**config.mk**
```make
export PLATFORM = ihp-sg13g2
export DESIGN_NAME = mul_div_unit
export DESIGN_NICKNAME = d
export VERILOG_FILES = /design/src/rtl/mul_div_unit.sv
export SDC_FILE = /design/constraint.sdc
export NUM_CORES = 1
export LEC_CHECK = 0
export ABC_AREA = 1
export BUFFER_PORTS_ARGS = -buffer_cell sg13g2_buf_2
export CAP_MARGIN = 20
export CORE_ASPECT_RATIO = 0.7
export CORE_UTILIZATION = 55
export CTS_BUF_LIST = sg13g2_buf_16
export CTS_CLUSTER_SIZE = 4
export DETAILED_ROUTE_END_ITERATION = 16
export PLACE_DENSITY = 0.85
export SYNTH_ARGS = -nofsm -noshare
export SYNTH_HDL_FRONTEND = slang
export SYNTH_SLANG_ARGS = --single-unit
```
**constraint.sdc**
```tcl
create_clock -name CLK -period 4.6 [get_ports CLK]
set_input_delay 0.69 -clock CLK [delete_from_list [all_inputs] [get_ports CLK]]
set_output_delay 0.69 -clock CLK [all_outputs]
set_load 0.03 [all_outputs]
```
**src/rtl/mul_div_unit.sv**
```systemverilog
// -----------------------------------------------------------------------------
// mul_div_unit
//   Iterative unsigned multiply/divide unit placed behind the register-file
//   read ports. One operation is accepted from IDLE, iterated for WIDTH
//   cycles in CALC, and announced with a single-cycle DONE in FIN.
//   A divide by zero skips CALC and completes on the cycle after acceptance.
//
// Ports
//   CLK      in   system clock, all state changes on the rising edge
//   RESET    in   asynchronous, active-high reset
//   START    in   operation request, sampled only in IDLE
//   OP       in   00 MUL (low word), 01 MULHU (high word),
//                 10 DIVU (quotient), 11 REMU (remainder)
//   DATA1    in   operand A / dividend
//   DATA2    in   operand B / divisor
//   RESULT   out  registered result, holds until the next completion or reset
//   BUSY     out  high while iterating
//   DONE     out  one-cycle completion pulse
//   DIVZERO  out  set with DONE when a DIVU/REMU divisor was zero
// -----------------------------------------------------------------------------
module mul_div_unit #(
    parameter int WIDTH = 32
) (
    input  logic             CLK,
    input  logic             RESET,
    input  logic             START,
    input  logic [1:0]       OP,
    input  logic [WIDTH-1:0] DATA1,
    input  logic [WIDTH-1:0] DATA2,
    output logic [WIDTH-1:0] RESULT,
    output logic             BUSY,
    output logic             DONE,
    output logic             DIVZERO
);

    localparam int CW = $clog2(WIDTH);

    typedef enum logic [1:0] {
        S_IDLE = 2'd0,
        S_CALC = 2'd1,
        S_FIN  = 2'd2
    } state_t;

    state_t             r_state;
    state_t             w_next_state;

    logic [1:0]         r_op;
    logic [WIDTH-1:0]   r_opnd;     // multiplicand for MUL*, divisor for DIV*
    logic [2*WIDTH-1:0] r_prod;     // {partial sum, remaining multiplier bits}
    logic [WIDTH-1:0]   r_rem;      // partial remainder (always < divisor)
    logic [WIDTH-1:0]   r_quo;      // dividend bits shifting out, quotient bits in
    logic [CW-1:0]      r_cnt;
    logic [WIDTH-1:0]   r_result;
    logic               r_busy;
    logic               r_done;
    logic               r_divzero;

    logic               w_accept;
    logic               w_divzero_req;
    logic               w_last;
    logic [WIDTH:0]     w_mul_sum;
    logic [2*WIDTH-1:0] w_prod_next;
    logic [WIDTH:0]     w_rem_shift;
    logic [WIDTH:0]     w_rem_diff;
    logic               w_sub_ok;
    logic [WIDTH-1:0]   w_rem_next;
    logic [WIDTH-1:0]   w_quo_next;
    logic [WIDTH-1:0]   w_calc_result;

    assign w_accept      = (r_state == S_IDLE) && START;
    assign w_divzero_req = OP[1] && (DATA2 == '0);
    assign w_last        = (r_cnt == CW'(WIDTH - 1));

    // Shift-add step: add the multiplicand to the upper half when the current
    // multiplier LSB is set, then shift the whole accumulator right by one.
    // The carry out of the add lands in the top bit after the shift.
    assign w_mul_sum   = {1'b0, r_prod[2*WIDTH-1:WIDTH]}
                       + (r_prod[0] ? {1'b0, r_opnd} : '0);
    assign w_prod_next = {w_mul_sum, r_prod[WIDTH-1:1]};

    // Restoring step: the shifted remainder is below twice the divisor, so the
    // WIDTH+1-bit difference never overflows and its MSB is the borrow.
    assign w_rem_shift = {r_rem, r_quo[WIDTH-1]};
    assign w_rem_diff  = w_rem_shift - {1'b0, r_opnd};
    assign w_sub_ok    = ~w_rem_diff[WIDTH];
    assign w_rem_next  = w_sub_ok ? w_rem_diff[WIDTH-1:0] : w_rem_shift[WIDTH-1:0];
    assign w_quo_next  = {r_quo[WIDTH-2:0], w_sub_ok};

    always_comb begin
        w_calc_result = w_prod_next[WIDTH-1:0];
        case (r_op)
            2'b00:   w_calc_result = w_prod_next[WIDTH-1:0];
            2'b01:   w_calc_result = w_prod_next[2*WIDTH-1:WIDTH];
            2'b10:   w_calc_result = w_quo_next;
            default: w_calc_result = w_rem_next;
        endcase
    end

    // NOTE: every signal written in an always_comb gets a default first, so
    // no path through the block leaves it unassigned and no latch is inferred.
    always_comb begin
        w_next_state = r_state;
        case (r_state)
            S_IDLE: if (START) w_next_state = w_divzero_req ? S_FIN : S_CALC;
            S_CALC: if (w_last) w_next_state = S_FIN;
            S_FIN:  w_next_state = S_IDLE;
            default: w_next_state = S_IDLE;
        endcase
    end

    // NOTE: clocked state uses non-blocking assignments so every register
    // samples the pre-edge values, independent of statement order.
    always_ff @(posedge CLK or posedge RESET) begin
        if (RESET) r_state <= S_IDLE;
        else       r_state <= w_next_state;
    end

    always_ff @(posedge CLK or posedge RESET) begin
        if (RESET) begin
            r_op      <= '0;
            r_opnd    <= '0;
            r_prod    <= '0;
            r_rem     <= '0;
            r_quo     <= '0;
            r_cnt     <= '0;
            r_result  <= '0;
            r_busy    <= 1'b0;
            r_done    <= 1'b0;
            r_divzero <= 1'b0;
        end else begin
            if (w_accept) begin
                r_op      <= OP;
                r_opnd    <= OP[1] ? DATA2 : DATA1;
                r_prod    <= {{WIDTH{1'b0}}, DATA2};
                r_rem     <= '0;
                r_quo     <= DATA1;
                r_cnt     <= '0;
                r_divzero <= w_divzero_req;
                // A zero divisor completes immediately with the defined result.
                if (w_divzero_req) r_result <= OP[0] ? DATA1 : '1;
            end else if (r_state == S_CALC) begin
                r_prod <= w_prod_next;
                r_rem  <= w_rem_next;
                r_quo  <= w_quo_next;
                r_cnt  <= r_cnt + CW'(1);
                if (w_last) r_result <= w_calc_result;
            end
            // Status flags are registered from the next state so they line up
            // with the state register and never see the inputs directly.
            r_busy <= (w_next_state == S_CALC);
            r_done <= (w_next_state == S_FIN);
        end
    end

    assign RESULT  = r_result;
    assign BUSY    = r_busy;
    assign DONE    = r_done;
    assign DIVZERO = r_divzero;

endmodule

```
**ihp-sg13g2_excerpts/config.mk**
```make
# Excerpt of ihp-sg13g2/config.mk
# The design's config.mk overrides what is set with ?=.
export DONT_USE_CELLS += \
sg13g2_lgcp_1 \
sg13g2_sighold \
sg13g2_slgcp_1 \
sg13g2_dfrbp_2
export IO_PLACER_V ?= Metal2
export IO_PLACER_H ?= Metal3
export MIN_ROUTING_LAYER    ?= Metal2
export MAX_ROUTING_LAYER    ?= Metal5
```
**ihp-sg13g2_excerpts/tech.lef**
```lef
# Excerpt of ihp-sg13g2/lef/sg13g2_tech.lef
LAYER Metal2
  TYPE ROUTING ;
  DIRECTION VERTICAL ;
  PITCH 0.48 ;
  WIDTH 0.20 ;
END Metal2
LAYER Metal3
  TYPE ROUTING ;
  DIRECTION HORIZONTAL ;
  PITCH 0.42 ;
  WIDTH 0.20 ;
END Metal3
LAYER Metal4
  TYPE ROUTING ;
  DIRECTION VERTICAL ;
  PITCH 0.48 ;
  WIDTH 0.20 ;
END Metal4
LAYER Metal5
  TYPE ROUTING ;
  DIRECTION HORIZONTAL ;
  PITCH 0.42 ;
  WIDTH 0.20 ;
END Metal5
# Excerpt of ihp-sg13g2/lef/sg13g2_stdcell.lef
SITE CoreSite
  CLASS CORE ;
  SIZE 0.48 BY 3.78 ;
END CoreSite
```
**ihp-sg13g2_excerpts/setRC.tcl**
```tcl
# Excerpt of ihp-sg13g2/setRC.tcl
# Resistance in kohm and capacitance in pF, per um of wire. Final timing uses extracted values instead.
set_layer_rc -layer Metal2 -resistance 2.53519E-03 -capacitance 1.69121E-04
set_layer_rc -layer Metal3 -resistance 1.54329E-03 -capacitance 1.82832E-04
set_layer_rc -layer Metal4 -resistance 6.31424E-04 -capacitance 1.66454E-04
set_layer_rc -layer Metal5 -resistance 6.84051E-04 -capacitance 8.57431E-05
set_wire_rc -signal -resistance 2.07259E-03 -capacitance 1.73072E-04
set_wire_rc -clock -resistance 2.48603E-03 -capacitance 1.44812E-04
```
**ihp-sg13g2_excerpts/cells.lib**
```liberty
/* Parts of the Liberty data used for synthesis and timing (excerpt, values as in the source). It
   holds, for a selection of cell families, the type with the most instances after synthesis of run
   1. It also covers part of the worst setup path after synthesis of run 1. Some of that path's arcs
   have their delay table, with only the index points near the path's slews and loads. Where several
   tables fit an arc's edges, the slowest sets its delay; tables that set no delay on this path are
   left out. Further tables are examples, with their first few index points only. Everything else is
   left out. */
/* ihp-sg13g2/lib/sg13g2_stdcell_typ_1p20V_25C.lib */
library (sg13g2_stdcell_typ_1p20V_25C) {
  delay_model : table_lookup;
  capacitive_load_unit (1,pf);
  leakage_power_unit : "1pW";
  time_unit : "1ns";
  voltage_unit : "1V";
  input_threshold_pct_fall : 50;
  input_threshold_pct_rise : 50;
  nom_temperature : 25;
  nom_voltage : 1.2;
  output_threshold_pct_fall : 50;
  output_threshold_pct_rise : 50;
  slew_lower_threshold_pct_fall : 20;
  slew_lower_threshold_pct_rise : 20;
  slew_upper_threshold_pct_fall : 80;
  slew_upper_threshold_pct_rise : 80;
  operating_conditions (sg13g2_stdcell_typ_1p20V_25C) {
    process : 1;
    temperature : 25;
    voltage : 1.2;
  }
  power_lut_template (POWER_7x7ds1) {
    variable_1 : input_transition_time;
    variable_2 : total_output_net_capacitance;
  }
  lu_table_template (TIMING_DELAY_7x7ds1) {
    variable_1 : input_net_transition;
    variable_2 : total_output_net_capacitance;
  }
  power_lut_template (passive_POWER_7x1ds1) {
    variable_1 : input_transition_time;
  }
  cell (sg13g2_a21oi_2) {
    area : 14.5152;
    pin (Y) {
      direction : "output";
      function : "!((A1*A2)+B1)";
      timing () {
        related_pin : "A1";
        timing_sense : negative_unate;
        timing_type : combinational;
        cell_rise (TIMING_DELAY_7x7ds1) {
          index_1 ("0.0186, 0.0966");
          index_2 ("0.001, 0.0468");
          values ( \
            "0.0426892, 0.17852", \
            "0.0672979, 0.210893" \
          );
        }
      }
    }
    pin (A1) {
      direction : "input";
      capacitance : 0.00581304;
    }
    pin (A2) {
      direction : "input";
      capacitance : 0.00608028;
    }
    pin (B1) {
      direction : "input";
      capacitance : 0.00564011;
    }
  }
  cell (sg13g2_dfrbpq_1) {
    area : 48.9888;
    cell_leakage_power : 510.516;
    pin (Q) {
      direction : "output";
      function : "IQ";
      timing () {
        related_pin : "CLK";
        timing_sense : non_unate;
        timing_type : rising_edge;
        cell_rise (TIMING_DELAY_7x7ds1) {
          index_1 ("0.0186, 0.0966");
          index_2 ("0.001, 0.0234, 0.039");
          values ( \
            "0.156312, 0.221556, 0.264872", \
            "0.193883, 0.259702, 0.303134" \
          );
        }
      }
    }
    pin (CLK) {
      direction : "input";
      capacitance : 0.00276968;
      internal_power () {
        rise_power (passive_POWER_7x1ds1) {
          index_1 ("0.0186, 0.0966");
          values ( \
            "0.0110468, 0.0106605" \
          );
        }
      }
    }
    pin (D) {
      direction : "input";
      capacitance : 0.00141962;
    }
    pin (RESET_B) {
      direction : "input";
      capacitance : 0.00508666;
    }
    ff (IQ,IQN) {
      clear : "RESET_B'";
      clocked_on : "CLK";
      next_state : "D";
    }
  }
  cell (sg13g2_inv_1) {
    area : 5.4432;
    cell_leakage_power : 63.0032;
    pin (Y) {
      direction : "output";
      function : "!(A)";
    }
    pin (A) {
      direction : "input";
      capacitance : 0.00286745;
    }
  }
  cell (sg13g2_inv_4) {
    area : 10.8864;
    pin (Y) {
      direction : "output";
      function : "!(A)";
      timing () {
        related_pin : "A";
        timing_sense : negative_unate;
        timing_type : combinational;
        cell_fall (TIMING_DELAY_7x7ds1) {
          index_1 ("0.0966, 0.174");
          index_2 ("0.001, 0.0936");
          values ( \
            "0.0319803, 0.117677", \
            "0.0399339, 0.151627" \
          );
        }
      }
    }
    pin (A) {
      direction : "input";
      capacitance : 0.0112211;
    }
  }
  cell (sg13g2_nand2_1) {
    area : 7.2576;
    cell_leakage_power : 81.2456;
    pin (Y) {
      direction : "output";
      function : "!(A*B)";
      timing () {
        related_pin : "A";
        timing_sense : negative_unate;
        timing_type : combinational;
        cell_fall (TIMING_DELAY_7x7ds1) {
          index_1 ("0.0186, 0.0966, 0.174");
          index_2 ("0.001, 0.0234, 0.039");
          values ( \
            "0.0301493, 0.124142, 0.187883", \
            "0.0529312, 0.165599, 0.230177", \
            "0.0657727, 0.201198, 0.27019" \
          );
        }
      }
      internal_power () {
        related_pin : "B";
        rise_power (POWER_7x7ds1) {
          index_1 ("0.0186, 0.0966");
          index_2 ("0.001, 0.0234, 0.039");
          values ( \
            "0.00191815, 0.00206323, 0.00203896", \
            "0.00176814, 0.00192937, 0.00193448" \
          );
        }
      }
    }
    pin (A) {
      direction : "input";
      capacitance : 0.00288593;
    }
    pin (B) {
      direction : "input";
      capacitance : 0.00297812;
    }
  }
  cell (sg13g2_nor2_1) {
    area : 7.2576;
    pin (Y) {
      direction : "output";
      function : "!(A+B)";
      timing () {
        related_pin : "B";
        timing_sense : negative_unate;
        timing_type : combinational;
        cell_fall (TIMING_DELAY_7x7ds1) {
          index_1 ("0.0186, 0.0966");
          index_2 ("0.001, 0.0234");
          values ( \
            "0.0219387, 0.0737406", \
            "0.0431965, 0.119781" \
          );
        }
      }
    }
    pin (A) {
      direction : "input";
      capacitance : 0.00304068;
    }
    pin (B) {
      direction : "input";
      capacitance : 0.00291906;
    }
  }
  cell (sg13g2_o21ai_1) {
    area : 9.072;
    cell_leakage_power : 126.64;
    pin (Y) {
      direction : "output";
      function : "!((A1+A2)*B1)";
      timing () {
        related_pin : "A1";
        timing_sense : negative_unate;
        timing_type : combinational;
        cell_rise (TIMING_DELAY_7x7ds1) {
          index_1 ("0.0186, 0.0966");
          index_2 ("0.001, 0.0234");
          values ( \
            "0.0668415, 0.223627", \
            "0.0953483, 0.256032" \
          );
        }
      }
    }
    pin (A1) {
      direction : "input";
      capacitance : 0.00337155;
    }
    pin (A2) {
      direction : "input";
      capacitance : 0.0033406;
    }
    pin (B1) {
      direction : "input";
      capacitance : 0.00320963;
    }
  }
  cell (sg13g2_xnor2_1) {
    area : 14.5152;
    pin (Y) {
      direction : "output";
      function : "!(A^B)";
      timing () {
        related_pin : "B";
        timing_sense : positive_unate;
        timing_type : combinational;
        when : "A";
        cell_rise (TIMING_DELAY_7x7ds1) {
          index_1 ("0.0186, 0.0966");
          index_2 ("0.001, 0.0234, 0.039");
          values ( \
            "0.0680719, 0.134896, 0.177704", \
            "0.100331, 0.168662, 0.211868" \
          );
        }
      }
    }
    pin (A) {
      direction : "input";
      capacitance : 0.00562179;
    }
    pin (B) {
      direction : "input";
      capacitance : 0.00508831;
    }
  }
}
```
-- Use of the excerpt's cells after synthesis of run 1
- cells by type (library cell ; number ; total area (sq um)):
    nand2_1 ; 380 ; 2757.9
    o21ai_1 ; 203 ; 1841.6
    dfrbpq_1 ; 202 ; 9895.7
    inv_1 ; 202 ; 1099.5
    nor2_1 ; 98 ; 711.2
    xnor2_1 ; 37 ; 537.1
    a21oi_2 ; 4 ; 58.1
    inv_4 ; 3 ; 32.7
    other types (25) ; 601 ; 5977.3
    all cells ; 1730 ; 22911.1

-- Slew, load and delay along the worst setup path after synthesis of run 1
OpenSTA, ideal clock, no wires.
- path kind: register -> register
- launch clock arrival: 0.0000 ns
- arcs (library cell ; pins ; transitions ; input transition (ns) ; fanout ; load (pF) ; arc delay (ns) ; arrival at the output (ns)):
    dfrbpq_1 ; CLK->Q ; rise->rise ; 0.0000 ; 4 ; 0.0315 ; 0.2349 ; 0.2349
    inv_4 ; A->Y ; rise->fall ; 0.1356 ; 4 ; 0.0178 ; 0.0539 ; 0.2888
    buf_8 ; A->X ; fall->fall ; 0.0384 ; 10 ; 0.0306 ; 0.0829 ; 0.3718
    o21ai_1 ; A1->Y ; fall->rise ; 0.0276 ; 2 ; 0.0064 ; 0.1083 ; 0.4801
    nand2b_1 ; B->Y ; rise->fall ; 0.1031 ; 2 ; 0.0087 ; 0.0993 ; 0.5795
    nor2_1 ; A->Y ; fall->rise ; 0.0709 ; 1 ; 0.0060 ; 0.0879 ; 0.6673
    nand2_2 ; B->Y ; rise->fall ; 0.0759 ; 2 ; 0.0057 ; 0.0622 ; 0.7295
    nand3_1 ; A->Y ; fall->rise ; 0.0363 ; 2 ; 0.0058 ; 0.0457 ; 0.7752
    nand3_1 ; A->Y ; rise->fall ; 0.0524 ; 1 ; 0.0055 ; 0.0835 ; 0.8588
    nand2b_2 ; B->Y ; fall->rise ; 0.0819 ; 2 ; 0.0108 ; 0.0536 ; 0.9123
    nand2_2 ; A->Y ; rise->fall ; 0.0436 ; 1 ; 0.0055 ; 0.0450 ; 0.9573
    nand2_2 ; A->Y ; fall->rise ; 0.0348 ; 2 ; 0.0109 ; 0.0397 ; 0.9970
    [... 14 more ...] ; n/a ; n/a ; n/a ; n/a ; n/a ; n/a ; n/a
    nand2b_1 ; B->Y ; rise->fall ; 0.0592 ; 1 ; 0.0059 ; 0.0720 ; 1.8888
    a21oi_2 ; A1->Y ; fall->rise ; 0.0520 ; 2 ; 0.0109 ; 0.0834 ; 1.9722
    nand2b_2 ; B->Y ; rise->fall ; 0.0803 ; 1 ; 0.0059 ; 0.0566 ; 2.0288
    a21oi_2 ; A1->Y ; fall->rise ; 0.0416 ; 2 ; 0.0081 ; 0.0715 ; 2.1003
    nand2_1 ; A->Y ; rise->fall ; 0.0696 ; 1 ; 0.0028 ; 0.0538 ; 2.1541
    nand2_1 ; A->Y ; fall->rise ; 0.0385 ; 2 ; 0.0080 ; 0.0500 ; 2.2041
    xnor2_1 ; B->Y ; rise->rise ; 0.0530 ; 2 ; 0.0065 ; 0.0989 ; 2.3030
    nor2_1 ; B->Y ; rise->fall ; 0.0892 ; 1 ; 0.0028 ; 0.0473 ; 2.3503
    nor2b_1 ; A->Y ; fall->rise ; 0.0412 ; 1 ; 0.0031 ; 0.0547 ; 2.4050
    nand2_1 ; B->Y ; rise->fall ; 0.0489 ; 1 ; 0.0028 ; 0.0527 ; 2.4577
    nand2_1 ; A->Y ; fall->rise ; 0.0328 ; 1 ; 0.0029 ; 0.0324 ; 2.4901
    nand2_1 ; A->Y ; rise->fall ; 0.0329 ; 1 ; 0.0014 ; 0.0362 ; 2.5263
- arrival: 2.5263 ns
- required time: 4.4808 ns
- slack: 1.9545 ns

==> impl_metrics.tcl, run 1 <==
set metrics [dict create \
    status "completed" \
    n_tap_cell 0 \
    vias 12926 \
    fp.dieH_um 205.8 \
    drt-initial-drc-count 943 \
    cts_resized 0 \
    maxSlewViolCount 0 \
    ir_worst_vdd_mv 12.31 \
    startpoint_type "flip-flop" \
    max_stage_delay_ps 240 \
    track_usage 0.1255 \
    clock.fmax_mhz 285.1 \
    postCtsSetupRepairBufs 0 \
    start_util 0.5661 \
    die_w_um 279.0 \
    maxCapViolations 0 \
    htreeDepth 3 \
    antenna_found_initial 0 \
    path_clk_slew_ps 20 \
    hp-class "flip-flop to flip-flop" \
    critPathArrivalTime_ps 3660 \
    stdcell_count 1962 \
    dieArea_um2 57400 \
    hold_viol_final 0 \
    port_buffers 103 \
    netlist_area_um2 22910 \
    place_congestion 0.5045 \
    clkSinkCount 202 \
    ant_nets 0 \
    antenna_cells 0 \
    setup_tns_ps 0 \
    fin_nets 2027 \
    placed_cells 1896 \
    cts_tree "built" \
    leakagePower_nw 1039 \
    grt_pass1_vias 12862 \
    syn_nets 1799 \
    critPathKind "flip-flop to flip-flop" \
    finalClockSkew_ps 11.13 \
    clockBufferDepth 3 \
    cp_slowest_cell "dfrbpq_1" \
    synthCells 1730 \
    row_count 44 \
    rsz0062_at_grt "false" \
    drive_above_1_share 0.1203 \
    finalSetupViolations 0 \
    postCtsHoldBufs 0 \
    fin_crit_sh 0.7626 \
    cp.required_ps 4750 \
    syn_avg_cell_area_um2 13.25 \
    endpoint_kind "flip-flop" \
    ys_types 33 \
    grt_pass1_wl_mm 85.86 \
    io-pin-count 104 \
    ys_seq_area_frac 0.4319 \
    cts_made_buffers 60 \
    ys_ff_latch 202 \
    area_growth_syn_to_layout_pct 18.34 \
    wl_mm 55.05 \
    finalWorstSetupSlack_ps 1092 \
    dr.pass1.iters 5 \
    cts_root_buf "buf_16" \
    crit_fanout 8 \
    tightest_slew_ps 477.3 \
    worstSkewPairLatency_ps 280 \
    utilization 0.6699 \
    via_per_inst 6.588 \
    dp_slack_ps 1195 \
    drv_fanout 0 \
    finalCriticalPeriod_ps 3508 \
    yosys_warnings 1 \
    grt_max_degree 9 \
    drcViolationCount 0 \
    hpwl_mm 42.29 \
    coreArea_um2 40480 \
    cpMostUsedCell "nand2_2" \
    gr-total-overflow 0 \
    p_per_area_nw_per_um2 423.7 \
    drt-wirelength-per-cell_um 28.06 \
    relSlewSlack 0.8096 \
]
==> per-layer routing <==
layer   routed length, um  track usage  part of all wire
Metal2              24810       0.2820              0.45
Metal5                 62            0            0.0011
Metal3              26750       0.2207              0.49
Metal4               3424     0.004762             0.062
==> logic make-up after synthesis <==
| family | after synthesis | synth area share |
|---|---|---|
| compound gates | 466 | 0.1971 |
| buf+inv | 296 | 0.08458 |
| simple gates | 713 | 0.2528 |
| flops | 202 | 0.4319 |
| xor+xnor | 53 | 0.03358 |
==> critical path, delay by kind of cell, from the launching register on <==
family | cells | cell delay, ps
DFF | 1 | 240
and+or+nand+nor | 37 | 2450
buffers and inverters | 3 | 530
AOI/OAI and AO/OA | 2 | 150
==> through the flow <==
step	area, um2	power [mW]	hold slack [ps]
2_1_floorplan	22910	7.434	265.7
3_3_place_gp	24160	8.330	280.3
3_5_place_dp	24160	8.519	285.6
4_1_cts	27120	11.37	290.0
5_1_grt	27120	12.10	310.6
6_report	27120	11.49	292.2
==> synthesized netlist by cell type, drive strengths merged <==
cell,n,area share
and3,5,0.0028
and4,1,0.00063
and2,1,0.00040
a21o,1,0.00055
nor2b,34,0.014
nand3b,9,0.0050
nand2,429,0.14
dfrbpq,202,0.43
a22oi,78,0.037
inv,208,0.050
nor2,101,0.032
nand4,1,0.00048
o21ai,203,0.080
buf,88,0.034
nor3,25,0.0099
a21oi,161,0.065
xor2,16,0.010
nand3,62,0.025
nor4,8,0.0038
xnor2,37,0.023
a221oi,23,0.015
nand2b,37,0.015
==> placed cells by master, fill, tap and decap left out <==
master    instances
a21o_1            1
a21oi_1         157
a21oi_2           4
a221oi_1         23
a22oi_1          78
and2_1            1
and3_1            5
and4_1            1
buf_1           151
buf_16           65
buf_2           103
dfrbpq_1        202
inv_1           202
inv_2             4
inv_4             3
nand2_1         380
nand2_2          49
nand2b_1         34
nand2b_2          3
nand3_1          62
nand3b_1          9
nand4_1           1
nor2_1           98
nor2_2            3
nor2b_1          32
nor2b_2           2
nor3_1           25
nor4_1            8
o21ai_1         203
xnor2_1          37
xor2_1           16
==> layout make-up <==
type | instances | area, um2
Clock inverter | 1 | 7.258
Multi-Input combinational cell | 1232 | 11080
Fill cell | 1974 | 13360
Timing Repair Buffer | 254 | 2030
Inverter | 208 | 1154
Clock buffer | 65 | 2948
Sequential cell | 202 | 9896
==> where the power goes <==
group          switching (mW)  internal, mW
Combinational            3.07          1.61
Sequential              0.359          3.67
Clock                   0.741          2.04
Total                    4.17          7.32
==> path summary, 6_finish.rpt <==
path | start | end | slack [ps] | depth (start not counted)
min in group asynchronous | RESET | r_prod[28]$_DFFE_PP0P_ | 740 | 2
worst max register to register | r_opnd[0]$_DFFE_PP0P_ | RESULT[16]$_DFFE_PP0P_ | 1090 | 42
worst max-delay path | r_opnd[0]$_DFFE_PP0P_ | RESULT[16]$_DFFE_PP0P_ | 1090 | 42
max in group asynchronous | RESET | r_prod[9]$_DFFE_PP0P_ | 2640 | 7
worst min-delay path | RESULT[30]$_DFFE_PP0P_ | RESULT[30]$_DFFE_PP0P_ | 290 | 2
worst min register to register | RESULT[30]$_DFFE_PP0P_ | RESULT[30]$_DFFE_PP0P_ | 290 | 2
==> registers in the layout (all words and copies together), names as in the netlist, 2 cells and up <==
name    flops
r_quo      32
r_op        2
r_cnt       5
r_opnd     32
r_prod     64
r_rem      32
RESULT     32
No activity file was read; power rests on OpenSTA's default activity.
==> inputs of run 2 (changes only) <==
--- a/config.mk
+++ b/config.mk
@@ -9,11 +9,11 @@
 export BUFFER_PORTS_ARGS = -buffer_cell sg13g2_buf_2
 export CAP_MARGIN = 20
 export CORE_ASPECT_RATIO = 0.7
-export CORE_UTILIZATION = 55
+export CORE_UTILIZATION = 61
 export CTS_BUF_LIST = sg13g2_buf_16
 export CTS_CLUSTER_SIZE = 4
 export DETAILED_ROUTE_END_ITERATION = 16
-export PLACE_DENSITY = 0.85
+export PLACE_DENSITY = 0.89
 export SYNTH_ARGS = -nofsm -noshare
 export SYNTH_HDL_FRONTEND = slang
 export SYNTH_SLANG_ARGS = --single-unit
==> constraint.sdc (replaced) <==
create_clock -name CLK -period 3.3 [get_ports CLK]
set_input_delay 0.495 -clock CLK [delete_from_list [all_inputs] [get_ports CLK]]
set_output_delay 0.495 -clock CLK [all_outputs]
set_load 0.03 [all_outputs]
==> run 2 against run 1 <==
Compared with the run above: the run now ends with setup timing unresolved; flip-flop and latch count unchanged; first-iteration DRC count increased by 76%; critical path depth shrank 1; clock skew shrank 2.3 ps; count of clock-buffer cells in the layout did not move; largest cell class unchanged; core utilization up 11 points; register-to-register slack worse by 1500 ps; critical path type unchanged.
==> impl_metrics.tcl, run 2 (synthesis results as in run 1) <==
set metrics [dict create \
    hold_viol_final 0 \
    cts_tree "built" \
    fp.dieH_um 197.2 \
    path_clk_slew_ps 20 \
    grt_pass1_vias 13001 \
    final_common_cell "nand2_1" \
    row_count 42 \
    vias 14853 \
    finalCriticalPeriod_ps 3747 \
    ant_nets 0 \
    rsz0062_at_grt "true" \
    largest_reg_flops 64 \
    io-pin-count 104 \
    drt-initial-drc-count 1656 \
    final_cell_mix "303 x nand2_1, 280 x buf_1, 203 x o21ai_1" \
    cp.required_ps 3450 \
    coreArea_um2 36730 \
    gr-total-overflow 0 \
    max_stage_delay_ps 200 \
    finalWorstSetupSlack_ps -447.3 \
    n_tap_cell 0 \
    relSlewSlack 0.8123 \
    hpwl_mm 43.07 \
    status "finished, violations left" \
    dr.pass1.iters 5 \
    worstSkewPairLatency_ps 280 \
    wl_mm 67.16 \
    drive_above_1_share 0.1653 \
    antenna_found_initial 0 \
    finalSetupViolations 67 \
    drcViolationCount 0 \
    clockBufferDepth 3 \
    startpoint_type "flip-flop" \
    cp_slowest_cell "dfrbpq_1" \
    maxSlewViolCount 0 \
    track_usage 0.1414 \
    cts_made_buffers 60 \
    violations "setup timing" \
    via_per_inst 7.016 \
    finalClockSkew_ps 8.823 \
    antenna_cells 0 \
    drv_fanout 0 \
    place_congestion 0.5176 \
    grt_pass1_wl_mm 89.04 \
    dieArea_um2 52570 \
    cts_root_buf "buf_16" \
    tightest_slew_ps 470.7 \
    grt_max_degree 9 \
    endpoint_kind "flip-flop" \
    cpMostUsedCell "nand2_2" \
    critPathArrivalTime_ps 3900 \
    hp-class "flip-flop to flip-flop" \
    start_util 0.6238 \
    clock.fmax_mhz 266.9 \
    area_growth_syn_to_layout_pct 25.66 \
    critPathKind "flip-flop to flip-flop" \
    dp_slack_ps 7.500 \
    htreeDepth 3 \
    crit_fanout 7 \
    clkSinkCount 202 \
    port_buffers 103 \
    fin_nets 2182 \
    top_register "r_prod" \
    fin_crit_sh 1.136 \
    drt-wirelength-per-cell_um 31.72 \
    maxCapViolations 0 \
    die_w_um 266.7 \
]
run 2: layout make-up:
cell class | count | area (um2)
Clock inverter | 1 | 7.258
Sequential cell | 202 | 9907
Clock buffer | 65 | 2948
Inverter | 208 | 1156
Fill cell | 1348 | 7938
Multi-Input combinational cell | 1232 | 11380
Timing Repair Buffer | 409 | 3395
run 2: path summary, 6_finish.rpt:
path                                              from                endpoint  slack, ps  cells after the start
worst max-delay path             r_opnd[2]$_DFFE_PP0P_  RESULT[28]$_DFFE_PP0P_       -450                     41
worst min-delay path            RESULT[22]$_DFFE_PP0P_  RESULT[22]$_DFFE_PP0P_        290                      2
worst max register to register   r_opnd[2]$_DFFE_PP0P_  RESULT[28]$_DFFE_PP0P_       -450                     41
worst min register to register  RESULT[22]$_DFFE_PP0P_  RESULT[22]$_DFFE_PP0P_        290                      2
max in group asynchronous                        RESET    r_rem[5]$_DFFE_PP0P_       1790                      5
min in group asynchronous                        RESET  RESULT[31]$_DFFE_PP0P_        520                      2
run 2: critical path: cells and delay by family (launching register included):
| family | cells | cell delay (ps) |
|---|---|---|
| AND/OR/NAND/NOR | 37 | 3010 |
| buffers and inverters | 3 | 340 |
| flip-flops | 1 | 200 |
| AO/OA/AOI/OAI | 1 | 80 |
run 2: per-layer routing:
layer	vias to the layer above	wire [um]	global-route usage
Metal1	6639	-	-
Metal2	6675	27940	0.3291
Metal3	1451	29040	0.2394
Metal4	88	9725	0.007290
Metal5	-	450	0
run 2: metrics by stage:
stage	hold slack (ps)	std cells	area (um2)	utilization	setup TNS, ps
global route	305.0	2117	28790	0.7839	-28820
CTS	289.0	1974	27250	0.7418	-219.5
global placement	279.8	1906	24270	0.6607	0
detailed placement	283.5	1906	24270	0.6607	0
floorplan	265.7	1730	22920	-	0
finish	290.2	2117	28790	0.7839	-20680
run 2: what timing repair did:
action                                  CTS  global route
endpoints found under the setup margin   17            68
gates resized for setup                   2           118
setup buffers                             2           146
pin swaps                                 1            45
hold buffers                              0             0
Power of run 2 is left out: the tool's default activity adds up to more than one toggle a clock period on the data nets, which glitch-free logic cannot reach.
==> inputs of run 3 (changes only) <==
--- a/config.mk
+++ b/config.mk
@@ -10,7 +10,6 @@
 export CAP_MARGIN = 20
 export CORE_ASPECT_RATIO = 0.7
 export CORE_UTILIZATION = 61
-export CTS_BUF_LIST = sg13g2_buf_16
 export CTS_CLUSTER_SIZE = 4
 export DETAILED_ROUTE_END_ITERATION = 16
 export PLACE_DENSITY = 0.89
==> run 3 against run 2 <==
Compared with the run above: the run still ends with setup timing unresolved; global-route usage fell by 0.25 points; setup slack gained 270 ps; count of clock-buffer cells in the layout unchanged; routed wire length fell by 5.9%; critical path depth grew 1; via count fell by 3.2%; flip-flop and latch count is the same; non-clock buffer count shrank 45; register-to-register slack improved by 270 ps; critical path type unchanged; critical endpoint is now r_rem[24]$_DFFE_PP0P_; largest cell class unchanged.
==> impl_metrics.tcl, run 3 (synthesis results as in run 1) <==
set metrics [dict create \
    worstSkewPairLatency_ps 340 \
    hpwl_mm 43.07 \
    top_register "r_prod" \
    coreArea_um2 36730 \
    cts_made_buffers 60 \
    htreeDepth 3 \
    path_clk_slew_ps 20 \
    grt_max_degree 9 \
    fillers 1438 \
    postCtsHoldBufs 0 \
    area_growth_syn_to_layout_pct 23.11 \
    final_cell_mix "308 x nand2_1, 241 x buf_1, 203 x o21ai_1" \
    die_w_um 266.7 \
    cts_root_buf "buf_8" \
    maxSlewViolCount 0 \
    drt-wirelength-per-cell_um 30.50 \
    placed_area_um2 24270 \
    min-delay-start "RESULT[22]$_DFFE_PP0P_" \
    grt_pass1_wl_mm 87.64 \
    drt-initial-drc-count 1322 \
    row_count 42 \
    ant_nets 0 \
    maxCapViolations 0 \
    critPathKind "flip-flop to flip-flop" \
    drive_above_1_share 0.1636 \
    crit_fanout 3 \
    tightest_slew_ps 412.6 \
    port_buffers 103 \
    rsz0062_at_grt "true" \
    fin_nets 2137 \
    via_per_inst 6.939 \
    drv_fanout 0 \
    drcViolationCount 0 \
    startpoint_type "flip-flop" \
    largest_reg_flops 64 \
    io-pin-count 104 \
    cp.required_ps 3480 \
    violations "setup timing" \
    endpoint_kind "flip-flop" \
    dr.pass1.iters 7 \
    antenna_found_initial 0 \
    fin_crit_sh 1.055 \
    hold_viol_final 0 \
    status "finished, violations left" \
    cp_slowest_cell "dfrbpq_2" \
    wl_mm 63.19 \
    place_congestion 0.5176 \
    max_stage_delay_ps 210 \
    fin_area_um2 28210 \
    cpMostUsedCell "nand2_2" \
    stdcell_count 2072 \
    antenna_cells 0 \
    multi_input_area_um2 11360 \
    finalSetupViolations 34 \
    dp_slack_ps 7.500 \
    clockBufferDepth 3 \
    grt_pass1_vias 12957 \
    fp.dieH_um 197.2 \
    gr-total-overflow 0 \
    startpoint "r_quo[31]$_DFFE_PP0P_" \
    relSlewSlack 0.8354 \
    seq_area_um2 9907 \
    finalWorstSetupSlack_ps -181.0 \
    placed_cells 1906 \
    final_common_cell "nand2_1" \
    vias 14377 \
    finalCriticalPeriod_ps 3481 \
    finalClockSkew_ps 14.61 \
    worstReg2RegStart "r_quo[31]$_DFFE_PP0P_" \
    critPathArrivalTime_ps 3660 \
    dieArea_um2 52570 \
    cts_tree "built" \
    clkSinkCount 202 \
    utilization 0.7680 \
    hp-class "flip-flop to flip-flop" \
    n_tap_cell 0 \
    start_util 0.6238 \
    clock.fmax_mhz 287.3 \
    track_usage 0.1389 \
]
==> run 3: metrics by stage <==
step	hold slack, ps	setup TNS, ps
detailed placement	283.5	0
CTS	289.5	0
finish	290.5	-1593
global route	305.6	-10050
floorplan	265.7	0
global placement	279.8	0
==> run 3: worst max-delay path: cells and delay by family, from the launching register on <==
kind                      cells  cell delay [ps]
and+or+nand+nor              25             1670
buffers and inverters        13              980
AOI/OAI and AO/OA             3              360
DFF                           1              210
xor gates and xnor gates      1               60
==> run 3: what timing repair did <==
item                                    CTS  global route
cloned                                    0             0
endpoints found under the setup margin    3            67
gates resized for setup                   1           107
pin swaps                                 1            38
setup buffers                             1           108
==> run 3: layout make-up <==
| cell class | count | share of cell area |
|---|---|---|
| flip-flops and latches | 202 | 0.3512 |
| repair buffers | 364 | 0.1073 |
| multi-input cells | 1232 | 0.4026 |
| inverters | 208 | 0.04103 |
| clock inverters | 1 | 0.0002573 |
| clock buffers | 65 | 0.09757 |
==> run 3: path summary, 6_finish.rpt <==
path | end | slack, ps | cells past startpoint
worst max-delay path | r_rem[24]$_DFFE_PP0P_ | -180 | 42
worst min-delay path | RESULT[22]$_DFFE_PP0P_ | 290 | 2
worst max register to register | r_rem[24]$_DFFE_PP0P_ | -180 | 42
worst min register to register | RESULT[22]$_DFFE_PP0P_ | 290 | 2
max in group asynchronous | r_prod[19]$_DFFE_PP0P_ | 1850 | 6
min in group asynchronous | RESULT[31]$_DFFE_PP0P_ | 460 | 2
==> run 3: per-layer routing <==
metal,vias up,track usage,wire (um)
Metal3,1239,0.2387,28380
Metal5,-,0,252
Metal1,6543,-,-
Metal4,39,0.007290,7325
Metal2,6556,0.3188,27240
Power of run 3 is left out for the same reason.
